<file path="src/rtl/shift_add_mult.sv">
// shift_add_mult: multi-cycle shift-and-add multiplier, unsigned or two's-complement per operation
module shift_add_mult #(
    parameter int WIDTH = 8
) (
    input  logic               clk,
    input  logic               rst_b,
    input  logic               start,
    input  logic               mode_signed,
    input  logic [WIDTH-1:0]   A,
    input  logic [WIDTH-1:0]   B,
    output logic               rdy,
    output logic               done,
    output logic [2*WIDTH-1:0] P
);
    typedef enum logic [1:0] {IDLE, RUN, FIN} state_t;
    state_t             state;
    logic               neg;
    logic [2*WIDTH-1:0] rm;
    logic [2*WIDTH-1:0] rp;
    logic [WIDTH-1:0]   rq;
    logic [WIDTH-1:0]   abs_a;
    logic [WIDTH-1:0]   abs_b;
    // magnitudes: the most negative value maps to 2^(WIDTH-1) as an unsigned number
    assign abs_a = (mode_signed && A[WIDTH-1]) ? -A : A;
    assign abs_b = (mode_signed && B[WIDTH-1]) ? -B : B;
    assign rdy   = (state == IDLE);
    assign P     = rp;
    // load on start, add/shift until no multiplier bits remain, then fix the sign and pulse done
    always_ff @(posedge clk or negedge rst_b) begin
        if (!rst_b) begin
            state <= IDLE;
            neg   <= 1'b0;
            rm    <= '0;
            rq    <= '0;
            rp    <= '0;
            done  <= 1'b0;
        end else begin
            done <= 1'b0;
            case (state)
                IDLE: if (start) begin
                    state <= RUN;
                    neg   <= mode_signed & (A[WIDTH-1] ^ B[WIDTH-1]);
                    rm    <= {{WIDTH{1'b0}}, abs_a};
                    rq    <= abs_b;
                    rp    <= '0;
                end
                RUN: if (rq != '0) begin
                    if (rq[0]) rp <= rp + rm;
                    rm <= rm << 1;
                    rq <= rq >> 1;
                end else begin
                    rp    <= neg ? ~rp + 1'b1 : rp;
                    state <= FIN;
                    done  <= 1'b1;
                end
                FIN:     state <= IDLE;
                default: state <= IDLE;
            endcase
        end
    end
endmodule

</file>
<file path="config.mk">
export PLATFORM = asap7
export DESIGN_NAME = shift_add_mult
export DESIGN_NICKNAME = d
export VERILOG_FILES = /design/src/rtl/shift_add_mult.sv
export SDC_FILE = /design/constraint.sdc
export NUM_CORES = 1
export LEC_CHECK = 0
export BUFFER_PORTS_ARGS = -buffer_cell BUFx2_ASAP7_75t_R
export CAP_MARGIN = 0
export CORE_MARGIN = 1
export CORE_UTILIZATION = 30
export CORNER = TC
export CTS_CLUSTER_DIAMETER = 20
export DETAILED_ROUTE_END_ITERATION = 8
export PLACE_DENSITY = 0.56
export REMOVE_ABC_BUFFERS = 1
export SYNTH_ARGS = -nofsm -noshare
export SYNTH_HDL_FRONTEND = slang
export SYNTH_SLANG_ARGS = --single-unit
</file>
<file path="constraint.sdc">
# times in ps, capacitances in fF
create_clock -name clk -period 350 [get_ports clk]
set_clock_uncertainty 10 [all_clocks]
set_input_delay 35 -clock clk [delete_from_list [all_inputs] [get_ports clk]]
set_output_delay 35 -clock clk [all_outputs]
set_load 0.5 [all_outputs]
</file>
<file path="asap7_excerpts/config.mk">
# Some lines of asap7/config.mk
# The design's config.mk overrides what is set with ?=.
export DONT_USE_CELLS          = *x1p*_ASAP7* *xp*_ASAP7*
export DONT_USE_CELLS          += SDF* ICG*
export MIN_ROUTING_LAYER       ?= M2
export MIN_CLK_ROUTING_LAYER   ?= M4
export MAX_ROUTING_LAYER       ?= M7
</file>
<file path="asap7_excerpts/tech.lef">
# Some lines of asap7/lef/asap7_tech_1x_201209.lef
LAYER M2
  TYPE ROUTING ;
  DIRECTION HORIZONTAL ;
  WIDTH 0.018 ;
  PITCH 0.045 0.036 ;
END M2
LAYER M3
  TYPE ROUTING ;
  DIRECTION VERTICAL ;
  PITCH 0.036 ;
  WIDTH 0.018 ;
END M3
LAYER M4
  TYPE ROUTING ;
  DIRECTION HORIZONTAL ;
  PITCH 0.048 ;
  WIDTH 0.024 ;
END M4
LAYER M5
  TYPE ROUTING ;
  DIRECTION VERTICAL ;
  PITCH 0.048 ;
  WIDTH 0.024 ;
END M5
LAYER M6
  TYPE ROUTING ;
  DIRECTION HORIZONTAL ;
  PITCH 0.064 ;
  WIDTH 0.032 ;
END M6
LAYER M7
  TYPE ROUTING ;
  DIRECTION VERTICAL ;
  PITCH 0.064 ;
  WIDTH 0.032 ;
  TYPE ROUTING ;
  DIRECTION VERTICAL ;
END M7
# Some lines of asap7/lef/asap7sc7p5t_28_R_1x_220121a.lef
SITE asap7sc7p5t
  CLASS CORE ;
  SIZE 0.054 BY 0.270 ;
END asap7sc7p5t
</file>
<file path="asap7_excerpts/setRC.tcl">
# Some lines of asap7/setRC.tcl
# kohm/um and fF/um, for estimates until the routed wires are extracted.
set_layer_rc -layer M2 -resistance 4.62311E-02 -capacitance 1.84542E-01
set_layer_rc -layer M3 -resistance 3.63251E-02 -capacitance 1.53955E-01
set_layer_rc -layer M4 -resistance 2.03083E-02 -capacitance 1.89434E-01
set_layer_rc -layer M5 -resistance 1.93005E-02 -capacitance 1.71593E-01
set_layer_rc -layer M6 -resistance 1.18619E-02 -capacitance 1.76146E-01
set_layer_rc -layer M7 -resistance 1.25311E-02 -capacitance 1.47030E-01
set_wire_rc -signal -resistance 3.23151E-02 -capacitance 1.73323E-01
set_wire_rc -clock -resistance 5.13971E-02 -capacitance 1.44549E-01
</file>
<file path="asap7_excerpts/cells.lib">
/* An excerpt, not the whole library; the values are those that the flow read. Cells: for some kinds
   of gate, the type with the most total area after synthesis (run 1). It also covers part of the
   worst setup path after layout (run 1). Delay tables are given for some arcs of that path. Where
   several tables fit an arc's edges, the slowest sets its delay; tables that set no delay on this
   path are left out. Units and nominal conditions, the same in each file, are given once.
   Everything else is left out. */
/* asap7/lib/NLDM/asap7sc7p5t_AO_RVT_TT_nldm_211120.lib.gz */
library (asap7sc7p5t_AO_RVT_TT_nldm_211120) {
  delay_model : table_lookup;
  capacitive_load_unit (1,ff);
  leakage_power_unit : "1pW";
  time_unit : "1ps";
  voltage_unit : "1V";
  nom_temperature : 25;
  nom_voltage : 0.7;
  operating_conditions (PVT_0P7V_25C) {
    process : 1;
    temperature : 25;
    voltage : 0.7;
  }
  lu_table_template (delay_template_7x7_x1) {
    variable_1 : input_net_transition;
    variable_2 : total_output_net_capacitance;
  }
  cell (AO211x2_ASAP7_75t_R) {
    area : 0.23328;
    pin (Y) {
      direction : output;
      function : "(A1 * A2) + (B) + (C)";
      timing () {
        related_pin : "B";
        timing_sense : positive_unate;
        timing_type : combinational;
        when : "(A1 * !A2 * !C)";
        cell_rise (delay_template_7x7_x1) {
          index_1 ("5, 10, 20, 40, 80, 160, 320");
          index_2 ("1.44, 2.88, 5.76, 11.52, 23.04, 46.08, 92.16");
          values ( \
            "22.8319, 26.4972, 32.835, 44.5765, 67.5312, 113.19, 204.385", \
            "24.521, 28.1776, 34.5145, 46.2564, 69.2095, 114.874, 206.061", \
            "27.9248, 31.5754, 37.909, 49.658, 72.624, 118.292, 209.488", \
            "34.3342, 37.9832, 44.3515, 56.103, 79.0721, 124.762, 215.967", \
            "44.1128, 47.9803, 54.4791, 66.2751, 89.2812, 134.981, 226.185", \
            "57.8372, 62.0745, 68.8485, 80.8018, 103.736, 149.499, 240.712", \
            "77.472, 82.3174, 89.6384, 101.844, 124.909, 170.624, 261.875" \
          );
        }
      }
    }
    pin (A1) {
      direction : input;
      capacitance : 0.904652;
    }
    pin (A2) {
      direction : input;
      capacitance : 0.85239;
    }
    pin (B) {
      direction : input;
      capacitance : 0.820134;
    }
    pin (C) {
      direction : input;
      capacitance : 0.859869;
    }
  }
  cell (AO21x1_ASAP7_75t_R) {
    area : 0.08748;
    leakage_power () {
      value : 121.333;
    }
    pin (Y) {
      direction : output;
      function : "(A1 * A2) + (B)";
    }
    pin (A1) {
      direction : input;
      capacitance : 0.556025;
    }
    pin (A2) {
      direction : input;
      capacitance : 0.57002;
    }
    pin (B) {
      direction : input;
      capacitance : 0.570737;
    }
  }
}
/* asap7/lib/NLDM/asap7sc7p5t_SEQ_RVT_TT_nldm_220123.lib */
library (asap7sc7p5t_SEQ_RVT_TT_nldm_220123) {
  cell (DFFASRHQNx1_ASAP7_75t_R) {
    area : 0.37908;
    leakage_power () {
      value : 288.555;
    }
    pin (QN) {
      direction : output;
      function : "IQN";
    }
    pin (CLK) {
      direction : input;
      capacitance : 0.462899;
    }
    pin (D) {
      direction : input;
      capacitance : 0.561679;
    }
    pin (RESETN) {
      direction : input;
      capacitance : 0.73979;
    }
    pin (SETN) {
      direction : input;
      capacitance : 1.07945;
    }
    ff (IQN,IQNN) {
      clear : "!SETN";
      clocked_on : "CLK";
      next_state : "!D";
      preset : "!RESETN";
    }
  }
}
/* asap7/lib/NLDM/asap7sc7p5t_SIMPLE_RVT_TT_nldm_211120.lib.gz */
library (asap7sc7p5t_SIMPLE_RVT_TT_nldm_211120) {
  lu_table_template (delay_template_7x7_x1) {
    variable_1 : input_net_transition;
    variable_2 : total_output_net_capacitance;
  }
  cell (AND3x2_ASAP7_75t_R) {
    area : 0.10206;
    pin (Y) {
      direction : output;
      function : "(A * B * C)";
      timing () {
        related_pin : "B";
        timing_sense : positive_unate;
        timing_type : combinational;
        cell_rise (delay_template_7x7_x1) {
          index_1 ("5, 10, 20, 40, 80, 160, 320");
          index_2 ("1.44, 2.88, 5.76, 11.52, 23.04, 46.08, 92.16");
          values ( \
            "27.904, 32.1262, 39.1463, 51.4735, 74.7174, 120.482, 211.726", \
            "29.0595, 33.2905, 40.3121, 52.6386, 75.8912, 121.662, 212.906", \
            "31.3807, 35.5937, 42.6091, 54.9426, 78.1903, 123.965, 215.21", \
            "35.785, 40.0174, 47.0362, 59.3252, 82.5819, 128.347, 219.592", \
            "42.7308, 47.1305, 54.3106, 66.9038, 90.23, 136.007, 227.258", \
            "52.5649, 57.1398, 64.5052, 77.1534, 100.608, 146.65, 237.858", \
            "66.2112, 71.3897, 79.162, 92.08, 115.594, 161.449, 252.999" \
          );
        }
      }
    }
    pin (A) {
      direction : input;
      capacitance : 0.590458;
    }
    pin (B) {
      direction : input;
      capacitance : 0.550805;
    }
    pin (C) {
      direction : input;
      capacitance : 0.584114;
    }
  }
  cell (NAND2x1_ASAP7_75t_R) {
    area : 0.08748;
    leakage_power () {
      value : 91.2355;
    }
    pin (Y) {
      direction : output;
      function : "(!A) + (!B)";
    }
    pin (A) {
      direction : input;
      capacitance : 0.990183;
    }
    pin (B) {
      direction : input;
      capacitance : 0.990331;
    }
  }
  cell (XOR2x2_ASAP7_75t_R) {
    area : 0.16038;
    leakage_power () {
      value : 239.295;
    }
    pin (Y) {
      direction : output;
      function : "(A * !B) + (!A * B)";
    }
    pin (A) {
      direction : input;
      capacitance : 0.920837;
    }
    pin (B) {
      direction : input;
      capacitance : 0.972031;
    }
  }
}
</file>
Use of the excerpt's cells after synthesis (run 1)
{ "synth_cells_by_type": {"columns": ["cell_type", "n", "area_um2"], "rows": [
  ["DFFASRHQNx1", 44, 16.680],
  ["XOR2x2", 25, 4.010],
  ["NAND2x1", 36, 3.149],
  ["AO21x1", 34, 2.974],
  ["AO211x2", 2, 0.467],
  ["AND3x2", 1, 0.102],
  ["types not in the excerpt (37)", 286, 28.489],
  ["total", 428, 55.871]
]} }

Worst setup path after layout (run 1), arc by arc
Loads are pin plus wire capacitance. Wire resistance can move a delay away from a plain table lookup.
{ "layout_launch": {"kind": "reg2reg", "launch_clk_at_ps": 59.8} }
{ "layout_arcs": {"columns": ["cell_type", "arc", "edge_in_out", "wire_delay_in_ps", "input_transition_ps", "fanout", "load_cap_fF", "arc_delay_ps"], "rows": [
  ["DFFASRHQNx1", "CLK -> QN", "rise -> rise", 0.0, 27.2, 2, 1.19, 61.8],
  ["BUFx3", "A -> Y", "rise -> rise", 0.0, 23.6, 7, 5.78, 27.8],
  ["AND5x2", "D -> Y", "rise -> rise", 0.6, 21.7, 2, 1.60, 43.6],
  ["AND4x2", "D -> Y", "rise -> rise", 0.2, 17.8, 5, 4.77, 47.4],
  ["AND3x2", "B -> Y", "rise -> rise", 1.1, 33.8, 3, 4.02, 41.3],
  ["AND2x4", "B -> Y", "rise -> rise", 0.3, 26.6, 1, 1.54, 23.3],
  ["XNOR2x1", "B -> Y", "rise -> rise", 0.1, 8.9, 1, 0.70, 20.2],
  ["AO32x1", "A3 -> Y", "rise -> rise", 0.1, 20.3, 1, 0.90, 26.8],
  ["AO211x2", "B -> Y", "rise -> rise", 0.1, 16.6, 1, 0.64, 24.7]
]} }
{ "layout_path_end": {"arrival_ps": 379.2, "required_ps": 384.1, "slack_ps": 4.9} }

==> results of run 1 <==
cell usage in the layout, fill, tap and decap left out, drive strengths merged, types with 17 or more instances in the layout:
cell,synthesis,layout
XNOR2,18,18
OA211,24,24
BUF,28,80
AND3,23,23
XOR2,25,25
TIEHI,1,44
INV,40,42
AO21,35,35
NAND2,37,37
AND2,20,20
DFFASRHQN,44,44
OR3,20,20
OAI21,17,17
worst max-delay path, stage by stage (launching register included):
cell and delay (ps):
DFFASRHQNx1_ASAP7_75t_R 62, BUFx3_ASAP7_75t_R 28, AND5x2_ASAP7_75t_R 44, AND4x2_ASAP7_75t_R 47, AND3x2_ASAP7_75t_R 41, AND2x4_ASAP7_75t_R 23
XNOR2x1_ASAP7_75t_R 20, AO32x1_ASAP7_75t_R 27, AO211x2_ASAP7_75t_R 25
repair_timing:
action | 4_1_cts | 5_1_grt
setup endpoints to repair | 4 | 4
endpoints found under the hold margin | 2 | 0
pin swaps | 0 | 5
setup buffers | 0 | 4
gates resized for setup | 1 | 1
hold buffers | 3 | 0
final cells by class:
| cell class | count | area share |
|---|---|---|
| clock buffer | 6 | 0.0105 |
| tap | 100 | 0.0447 |
| inverter | 40 | 0.0268 |
| clock inverter | 2 | 0.00268 |
| multi-input combinational | 315 | 0.540 |
| sequential | 44 | 0.255 |
| tie | 44 | 0.0295 |
| timing repair buffer | 74 | 0.0902 |
where the power goes:
part	switching, mW	internal, mW	leakage, nW
Combinational	0.473	0.535	38.8
Sequential	0.0792	0.237	7.31
Clock	0.0536	0.0385	1.04
Total	0.606	0.811	47.1
state kept, by name (all words and copies together), names as in the netlist:
name and flops:
rq 8, state 2, P 16, rm 16, done 1, neg 1
routing by layer:
| layer | GRT usage | part of all wire | vias up |
|---|---|---|---|
| M1 | - | - | 1617 |
| M7 | 0 | 0 | - |
| M6 | 0 | 0 | 0 |
| M2 | 0.133 | 0.42 | 2307 |
| M4 | 0.0180 | 0.056 | 17 |
| M3 | 0.120 | 0.51 | 129 |
| M5 | 0.0126 | 0.014 | 0 |
final timing paths:
| kind | from | endpoint | slack [ps] | depth (start not counted) |
|---|---|---|---|---|
| min in group clk | A[0] | rm[0]$_DFFE_PN0P_ | 4 | 3 |
| max in group asynchronous | rst_b | rm[4]$_DFFE_PN0P_ | 287 | 1 |
| worst max register to register | P[0]$_DFFE_PN0P_ | P[14]$_DFFE_PN0P_ | 5 | 8 |
| worst min-delay path | rst_b | P[14]$_DFFE_PN0P_ | -3 | 1 |
| worst max-delay path | P[0]$_DFFE_PN0P_ | P[14]$_DFFE_PN0P_ | 5 | 8 |
| worst min register to register | rm[15]$_DFFE_PN0P_ | rm[15]$_DFFE_PN0P_ | 48 | 1 |
logic make-up after synthesis:
kind of cell	synth area share
other cells	0.000783
flops	0.299
fa+ha+maj	0.0295
buf+inv	0.0705
compound gates	0.235
xor+xnor	0.124
simple gates	0.242
per-stage QoR:
step            util  area [sq um]  hold WS, ps  total power, mW  TNS, ps
2_1_floorplan      -          55.6         3.84             1.12     -698
3_3_place_gp   0.347          63.8         50.6             1.31        0
3_5_place_dp   0.347          63.8         50.0             1.32    -14.0
4_1_cts        0.353          64.9         2.35             1.41        0
5_1_grt        0.355          65.3         1.17             1.48    -7.52
6_report       0.355          65.3        -3.06             1.42        0
==> results.json, run 1 <==
{
  "outcome": "finished with violations",
  "violated_checks": "hold timing",
  "layout_cell_share_with_drive_strength_beyond_1": 0.421,
  "gpl.final_weighted_congestion": 0.536,
  "synth_area_per_cell_sq_um": 0.131,
  "synth_top_cells_by_area": "DFFASRHQNx1_ASAP7_75t_R (30%), XOR2x2_ASAP7_75t_R (7.2%), NAND2x1_ASAP7_75t_R (5.6%)",
  "netlist.area_leader.share": 0.299,
  "main_synth_ff_type": "DFFASRHQNx1_ASAP7_75t_R",
  "wl_m2_um": 488,
  "clock_edge_transition_at_the_registers_on_the_reported_setup_and_hold_paths_ps": 27,
  "core_area_sq_um": 184,
  "criticalPathCategory": "flip-flop to flip-flop",
  "ir_worst_vdd_mv": 4.02,
  "fillerInstances": 927,
  "syn_area_sq_um": 55.9,
  "skew_pair_late_insertion_delay_ps": 60,
  "asyncSetResetFlopFracSynth": 1.00,
  "count_leader_synth": "DFFASRHQNx1_ASAP7_75t_R",
  "track_usage": 0.0585,
  "drt_first_iter_violations": 108,
  "timing.max_cap.violations": 0,
  "clockRootBuffer": "BUFx4_ASAP7_75t_R",
  "drt-vias-per-instance": 6.51,
  "drtAntennaViolNets": 0,
  "detailed_place_hpwl_um": 908,
  "synthesis.yosys.warnings": 1,
  "wire_length_of_the_first_global_routing_pass_mm": 1.85,
  "area_enclosed_by_the_die_boundary_sq_um": 245,
  "antenna_cells": 0,
  "route.m4.wl_um": 65,
  "area_taken_by_multi_input_logic_gates_sq_um": 35.3,
  "synth.lib_cells_used.distinct": 43,
  "finalCriticalPeriod_ps": 345,
  "wl_per_cell_um": 1.86,
  "num-nets-final": 545,
  "cp.arrival_ps": 379,
  "post_synth_inst_count": 428,
  "seq_area_sq_um": 16.7,
  "cp_max_fo": 7,
  "numPortBuffers": 37,
  "clock-sinks": 44,
  "unrepaired_setup_endpoints_after_global_routing": "true",
  "final_critical_path_setup_slack_ps": 4.87,
  "die-width_um": 15.6,
  "synth_top_cells_by_count": "DFFASRHQNx1_ASAP7_75t_R (44), INVx1_ASAP7_75t_R (40), NAND2x1_ASAP7_75t_R (36), AO21x1_ASAP7_75t_R (34), BUFx2_ASAP7_75t_R (26)",
  "critical_path_required_ps": 384,
  "chipHeight_um": 15.6,
  "total_leakage_power_nw": 47.1,
  "slew_violations": 0,
  "drt-total-wl_mm": 1.16,
  "powerDensity_nw_per_um2": 21700,
  "htree_levels": 2,
  "via_count_of_the_first_global_routing_pass": 3851,
  "remaining_design_rule_violation_count": 0,
  "dpl_cells": 610,
  "maximum_number_of_pins_on_one_net_before_global_route_repair": 45,
  "ctsLongestPathBuffers": 2,
  "rows": 50,
  "synth-seq-area-share": 0.299,
  "detail_route.first_pass.iterations": 4,
  "critical_path.startpoint_type": "flip-flop",
  "routed-wl-m3_um": 589,
  "num_io_pins": 38,
  "final_min_period_over_clock_period": 0.986,
  "min_path_type": "primary input to async pin",
  "worst_slew_pin_slew_ps": 209,
  "route.vias.total": 4070,
  "worstSetupEndpointType": "flip-flop",
  "initial_utilization": 0.304,
  "grt-ovfl-total": 0,
  "max_slew_margin": 0.348,
  "numCtsBuffers": 5,
  "cts_tree": "built",
  "timing.final.hold_violations": 6,
  "synth-seq-cells": 44,
  "max_freq_mhz": 2900,
  "area_leader_netlist": "DFFASRHQNx1_ASAP7_75t_R",
  "detailedPlace.worstSlack_ps": -6.40,
  "flow.area_growth_from_synthesis_pct": 16.9,
  "hold-worst-slack_ps": -3.06,
  "stdcell_count": 625,
  "setup-violations-final": 0
}
Power figures use the tool's default switching activity.
==> run 2: changes to the inputs <==
--- a/config.mk
+++ b/config.mk
@@ -14,6 +14,7 @@
 export DETAILED_ROUTE_END_ITERATION = 8
 export PLACE_DENSITY = 0.56
 export REMOVE_ABC_BUFFERS = 1
+export SLEW_MARGIN = 5
 export SYNTH_ARGS = -nofsm -noshare
 export SYNTH_HDL_FRONTEND = slang
 export SYNTH_SLANG_ARGS = --single-unit
==> constraint.sdc (replaced) <==
# times in ps, capacitances in fF
create_clock -name clk -period 350 [get_ports clk]
set_clock_uncertainty 10 [all_clocks]
set_input_delay 70 -clock clk [delete_from_list [all_inputs] [get_ports clk]]
set_output_delay 70 -clock clk [all_outputs]
set_load 0.5 [all_outputs]
==> run 2 against run 1 <==
Compared with the run above:
- the flow now finishes without violations
- via count down 0.34%
- total power about the same
- critical path depth unchanged
- non-clock buffer count fell by 3
- largest cell class unchanged
==> results.json, run 2 (same netlist as run 1, synthesis figures left out) <==
{
  "track_usage": 0.0584,
  "wl_m2_um": 490,
  "worstReg2RegEnd": "P[14]$_DFFE_PN0P_",
  "critical_path_required_ps": 384,
  "drt-vias-per-instance": 6.52,
  "r2r_slack_ps": 5,
  "worstSetupEndpointType": "flip-flop",
  "grt.m2_usage": 0.133,
  "worst_slew_pin_slew_ps": 209,
  "antenna_cells": 0,
  "groute.layer.m4.usage": 0.0180,
  "via_count_of_the_first_global_routing_pass": 3833,
  "gpl.final_weighted_congestion": 0.536,
  "area_enclosed_by_the_die_boundary_sq_um": 245,
  "criticalPathCategory": "flip-flop to flip-flop",
  "ir_worst_vdd_mv": 4.02,
  "drtAntennaViolNets": 0,
  "num-nets-final": 542,
  "cts_tree": "built",
  "grt.m3_usage": 0.119,
  "clock_edge_transition_at_the_registers_on_the_reported_setup_and_hold_paths_ps": 27,
  "clock-sinks": 44,
  "cp_max_fo": 7,
  "num_io_pins": 38,
  "critical_path.startpoint_type": "flip-flop",
  "min_path_type": "primary input to flip-flop",
  "layout_cell_share_with_drive_strength_beyond_1": 0.418,
  "grt-ovfl-total": 0,
  "timing.reg2reg.worst_path_depth": 8,
  "powerDensity_nw_per_um2": 21800,
  "core_area_sq_um": 184,
  "holdPathStages": 2,
  "outcome": "finished clean",
  "drt_first_iter_violations": 113,
  "reg2reg_from": "P[0]$_DFFE_PN0P_",
  "max_slew_margin": 0.346,
  "rows": 50,
  "route.m4.wl_um": 64,
  "max_freq_mhz": 2900,
  "detail_route.first_pass.iterations": 4,
  "cp.arrival_ps": 379,
  "remaining_design_rule_violation_count": 0,
  "htree_levels": 2,
  "setup-violations-final": 0,
  "numCtsBuffers": 5,
  "skew_pair_late_insertion_delay_ps": 60,
  "slew_violations": 0,
  "maximum_number_of_pins_on_one_net_before_global_route_repair": 45,
  "hold-path-endpoint": "rm[0]$_DFFE_PN0P_",
  "post_cts_hold_fix_bufs": 0,
  "timing.max_cap.violations": 0,
  "chipHeight_um": 15.6,
  "fillerInstances": 929,
  "detailed_place_hpwl_um": 908,
  "wire_length_of_the_first_global_routing_pass_mm": 1.85,
  "timing.hold.worst.start": "A[0]",
  "final_min_period_over_clock_period": 0.985,
  "timing.final.hold_violations": 0,
  "clockRootBuffer": "BUFx4_ASAP7_75t_R",
  "die-width_um": 15.6,
  "numPortBuffers": 37,
  "route.vias.total": 4056,
  "final_area_sq_um": 65.1,
  "drt-total-wl_mm": 1.15,
  "finalCriticalPeriod_ps": 345,
  "total_leakage_power_nw": 46.9,
  "ctsLongestPathBuffers": 2,
  "flow.area_growth_from_synthesis_pct": 16.5,
  "wl_per_cell_um": 1.85,
  "final_cell_mix": "DFFASRHQNx1_ASAP7_75t_R (44), TIEHIx1_ASAP7_75t_R (44), INVx1_ASAP7_75t_R (40)",
  "unrepaired_setup_endpoints_after_global_routing": "true",
  "top_usage_layer": "M2",
  "hold-worst-slack_ps": 21.7,
  "routed-wl-m3_um": 582,
  "initial_utilization": 0.304,
  "placedInstanceArea_sq_um": 63.8
}
-- run 2: through the flow --
step / util / TNS, ps / power (mW) / cells / worst slack [ps]
2_1_floorplan: - / -698 / 1.12 / 443 / -55.1
3_3_place_gp: 0.347 / 0 / 1.31 / 610 / 1.64
3_5_place_dp: 0.347 / -14.0 / 1.32 / 610 / -6.40
4_1_cts: 0.352 / 0 / 1.41 / 618 / 2.83
5_1_grt: 0.354 / -7.52 / 1.48 / 622 / -3.64
6_report: 0.354 / 0 / 1.42 / 622 / 5.27
-- run 2: final cells by class --
cell class / instances / area [sq um] / area share
Clock buffer: 6 / 0.685 / 0.0105
Multi-Input combinational cell: 315 / 35.3 / 0.542
Clock inverter: 2 / 0.175 / 0.00269
Inverter: 40 / 1.75 / 0.0269
Tie cell: 44 / 1.92 / 0.0296
Timing Repair Buffer: 71 / 5.67 / 0.0871
Sequential cell: 44 / 16.7 / 0.256
Tap cell: 100 / 2.92 / 0.0448
-- run 2: what timing repair did --
| item | in CTS | in global routing |
|---|---|---|
| pin swaps | 0 | 5 |
| resized for setup | 1 | 1 |
| endpoints found under the setup margin | 4 | 4 |
| setup buffers | 0 | 4 |
| gates cloned | 0 | 0 |
-- run 2: power breakdown --
group / switching, mW / total, mW / internal, mW
clock network: 0.0538 / 0.0923 / 0.0385
logic: 0.472 / 1.01 / 0.535
registers: 0.0792 / 0.316 / 0.237
-- run 2: how the worst max path moves through the flow --
stage	start	to	slack, ps
4_1_cts	P[0]$_DFFE_PN0P_	P[10]$_DFFE_PN0P_	3
2_1_floorplan	rq[0]$_DFFE_PN0P_	rm[7]$_DFFE_PN0P_	-55
3_3_place_gp	rq[7]$_DFFE_PN0P_	P[14]$_DFFE_PN0P_	2
6_report	P[0]$_DFFE_PN0P_	P[14]$_DFFE_PN0P_	5
3_5_place_dp	rq[7]$_DFFE_PN0P_	P[14]$_DFFE_PN0P_	-6
5_1_grt	rm[0]$_DFFE_PN0P_	P[10]$_DFFE_PN0P_	-4
-- run 2: worst max-delay path: stages, from the launching register on --
cell and delay (ps):
DFFASRHQNx1_ASAP7_75t_R 62, BUFx3_ASAP7_75t_R 28, AND5x2_ASAP7_75t_R 44, AND4x2_ASAP7_75t_R 47, AND3x2_ASAP7_75t_R 41, AND2x4_ASAP7_75t_R 23, XNOR2x1_ASAP7_75t_R 20, AO32x1_ASAP7_75t_R 27
AO211x2_ASAP7_75t_R 25
-- run 2: metal layers --
| metal | vias up | share of wire |
|---|---|---|
| M3 | 125 | 0.50 |
| M1 | 1611 | - |
| M7 | - | 0 |
| M5 | 0 | 0.014 |
| M6 | 0 | 0 |
| M4 | 17 | 0.056 |
| M2 | 2303 | 0.42 |
==> run 3: changes to the inputs <==
--- a/config.mk
+++ b/config.mk
@@ -5,6 +5,7 @@
 export SDC_FILE = /design/constraint.sdc
 export NUM_CORES = 1
 export LEC_CHECK = 0
+export ABC_AREA = 1
 export BUFFER_PORTS_ARGS = -buffer_cell BUFx2_ASAP7_75t_R
 export CAP_MARGIN = 0
 export CORE_MARGIN = 1
@@ -12,7 +13,7 @@
 export CORNER = TC
 export CTS_CLUSTER_DIAMETER = 20
 export DETAILED_ROUTE_END_ITERATION = 8
-export PLACE_DENSITY = 0.56
+export PLACE_DENSITY = 0.55
 export REMOVE_ABC_BUFFERS = 1
 export SLEW_MARGIN = 5
 export SYNTH_ARGS = -nofsm -noshare
==> run 3 against run 2 <==
Compared with the run above:
- via count grew 7.6%
- register-to-register slack gained 25 ps
- non-clock buffer count shrank 8
- count of clock-buffer cells in the layout grew 1
- critical endpoint is now P[13]$_DFFE_PN0P_
- global-route usage grew 0.51 points
- critical path type unchanged
- die area grew 5.0%
- wire length grew 13%
- synthesized cell count grew 12%
==> results.json, run 3 <==
{
  "max_slew_margin": 0.344,
  "unrepaired_setup_endpoints_after_global_routing": "false",
  "remaining_design_rule_violation_count": 0,
  "layout_cell_share_with_drive_strength_beyond_1": 0.257,
  "synth-seq-area-share": 0.282,
  "synth_top_cells_by_area": "DFFASRHQNx1_ASAP7_75t_R (28%), OAI21x1_ASAP7_75t_R (10%), NOR2x1_ASAP7_75t_R (7.6%)",
  "max_freq_mhz": 3130,
  "cp.arrival_ps": 350,
  "route.vias.total": 4364,
  "numCtsBuffers": 5,
  "track_usage": 0.0635,
  "stdcell_count": 671,
  "flow.area_growth_from_synthesis_pct": 15.6,
  "slew_violations": 0,
  "timing.final.hold_violations": 0,
  "rows": 51,
  "dpl_cells": 663,
  "finalCriticalPeriod_ps": 319,
  "outcome": "finished clean",
  "clock_edge_transition_at_the_registers_on_the_reported_setup_and_hold_paths_ps": 26,
  "most_common_cell_after_layout_fill_and_taps_aside": "INVx1_ASAP7_75t_R",
  "detail_route.first_pass.iterations": 3,
  "critical_path.startpoint_type": "flip-flop",
  "drt-total-wl_mm": 1.31,
  "via_count_of_the_first_global_routing_pass": 4237,
  "worst_slew_pin_slew_ps": 210,
  "worstSetupEndpointType": "flip-flop",
  "count_leader_synth": "INVx1_ASAP7_75t_R",
  "cts_tree": "built",
  "min_path_type": "primary input to flip-flop",
  "antenna_cells": 0,
  "numPortBuffers": 37,
  "synth.lib_cells_used.distinct": 32,
  "drtAntennaViolNets": 0,
  "clock-sinks": 44,
  "clockRootBuffer": "BUFx4_ASAP7_75t_R",
  "htree_levels": 2,
  "initial_utilization": 0.307,
  "main_synth_ff_type": "DFFASRHQNx1_ASAP7_75t_R",
  "setup-violations-final": 0,
  "wire_length_of_the_first_global_routing_pass_mm": 2.11,
  "num-nets-final": 589,
  "gpl.final_weighted_congestion": 0.564,
  "total_leakage_power_nw": 48.5,
  "skew_pair_late_insertion_delay_ps": 59,
  "final_cell_mix": "INVx1_ASAP7_75t_R (58), OAI21x1_ASAP7_75t_R (52), NOR2x1_ASAP7_75t_R (51)",
  "chipHeight_um": 16.0,
  "criticalPathCategory": "flip-flop to flip-flop",
  "drt-vias-per-instance": 6.50,
  "maximum_number_of_pins_on_one_net_before_global_route_repair": 45,
  "cp_max_fo": 8,
  "drt_first_iter_violations": 88,
  "synth-seq-cells": 44,
  "core_area_sq_um": 193,
  "powerDensity_nw_per_um2": 22300,
  "area_enclosed_by_the_die_boundary_sq_um": 257,
  "ir_worst_vdd_mv": 4.36,
  "ctsLongestPathBuffers": 2,
  "detailed_place_hpwl_mm": 1.04,
  "synth_top_cells_by_count": "INVx1_ASAP7_75t_R (58), OAI21x1_ASAP7_75t_R (52), NOR2x1_ASAP7_75t_R (51), NAND2x1_ASAP7_75t_R (45), DFFASRHQNx1_ASAP7_75t_R (44)",
  "syn_area_sq_um": 59.1,
  "netlist.area_leader.share": 0.282,
  "post_synth_inst_count": 478,
  "asyncSetResetFlopFracSynth": 1.00,
  "cts_resized": 0,
  "post_cts_hold_fix_bufs": 0,
  "wl_per_cell_um": 1.95,
  "final_min_period_over_clock_period": 0.913,
  "synthesis.yosys.warnings": 1,
  "grt-ovfl-total": 0,
  "die-width_um": 16.0,
  "synth_area_per_cell_sq_um": 0.124,
  "setup_tns_ps": 0,
  "post-cts-setup-buffer-count": 0,
  "area_leader_netlist": "DFFASRHQNx1_ASAP7_75t_R",
  "num_io_pins": 38,
  "critical_path_required_ps": 381,
  "fillerInstances": 962,
  "timing.max_cap.violations": 0
}
## run 3: cell count changes after synthesis, moves of 10 or more
cell | before | now
AOI21x1_ASAP7_75t_R | 7 | 38
OAI21x1_ASAP7_75t_R | 17 | 52
OA211x2_ASAP7_75t_R | 24 | 0
AND2x2_ASAP7_75t_R | 19 | 9
NOR2x1_ASAP7_75t_R | 8 | 51
XNOR2x2_ASAP7_75t_R | 15 | 5
INVx1_ASAP7_75t_R | 40 | 58
OAI22x1_ASAP7_75t_R | 2 | 12
## run 3: final cells by class
type,instances,area [sq um],share of cell area
Sequential cell,44,16.7,0.244
Tie cell,44,1.92,0.0282
Clock buffer,7,0.860,0.0126
Timing Repair Buffer,63,5.15,0.0754
Clock inverter,1,0.0729,0.00107
Tap cell,102,2.97,0.0436
Inverter,59,2.60,0.0380
Multi-Input combinational cell,351,38.0,0.557
## run 3: worst max-delay path, stage by stage (launching register included)
cell and delay [ps]:
DFFASRHQNx1_ASAP7_75t_R 93, XOR2x2_ASAP7_75t_R 49, NAND2x1_ASAP7_75t_R 29, OR2x2_ASAP7_75t_R 31
NOR2x1_ASAP7_75t_R 11, NAND2x1_ASAP7_75t_R 22, NAND2x1_ASAP7_75t_R 14, AOI21x1_ASAP7_75t_R 14
AOI21x1_ASAP7_75t_R 12, OAI21x1_ASAP7_75t_R 13
## run 3: through the flow
| step | total power, mW | hold slack, ps | instance area, sq um | util | setup WS [ps] |
|---|---|---|---|---|---|
| floorplan | 1.22 | 38.8 | 59.2 | - | -109 |
| global placement | 1.43 | 49.8 | 67.4 | 0.350 | 31.8 |
| detailed placement | 1.43 | 50.8 | 67.4 | 0.350 | 30.2 |
| CTS | 1.53 | 21.7 | 68.3 | 0.355 | 30.9 |
| global route | 1.59 | 19.6 | 68.3 | 0.355 | 15.8 |
| finish | 1.52 | 23.6 | 68.3 | 0.355 | 30.6 |
## run 3: logic make-up (layout without fill, tap and decap cells)
kind of cell / after synthesis / count (layout) / share of synthesized area
compound gates: 161 / 161 / 0.305
simple gates: 159 / 159 / 0.255
buf+inv: 82 / 130 / 0.0731
flops: 44 / 44 / 0.282
xor+xnor: 28 / 28 / 0.0760
fa+ha+maj: 3 / 3 / 0.00790
other cells: 1 / 44 / 0.000740
## run 3: path summary, 6_finish.rpt
check	start	end	slack, ps	cells past startpoint
max in group asynchronous	rst_b	P[5]$_DFFE_PN0P_	251	1
max	P[5]$_DFFE_PN0P_	P[13]$_DFFE_PN0P_	31	9
min	A[0]	rm[0]$_DFFE_PN0P_	24	2
max reg2reg	P[5]$_DFFE_PN0P_	P[13]$_DFFE_PN0P_	31	9
min reg2reg	rm[15]$_DFFE_PN0P_	rm[15]$_DFFE_PN0P_	49	1
min in group asynchronous	rst_b	rq[1]$_DFFE_PN0P_	40	1
## run 3: power by group
part / internal, mW / leakage, nW / switching, mW / total (mW)
registers: 0.232 / 7.15 / 0.0862 / 0.318
clock network: 0.0462 / 1.15 / 0.0510 / 0.0972
logic: 0.471 / 40.2 / 0.634 / 1.11
total: 0.749 / 48.5 / 0.772 / 1.52
## run 3: metal layers
metal | vias up | share of wire | GRT usage | routed length (um)
M1 | 1713 | - | - | -
M6 | 0 | 0 | 0 | 0
M7 | - | 0 | 0 | 0
M4 | 26 | 0.060 | 0.0160 | 78
M2 | 2472 | 0.42 | 0.146 | 548
M3 | 153 | 0.50 | 0.130 | 650
M5 | 0 | 0.022 | 0.0160 | 29
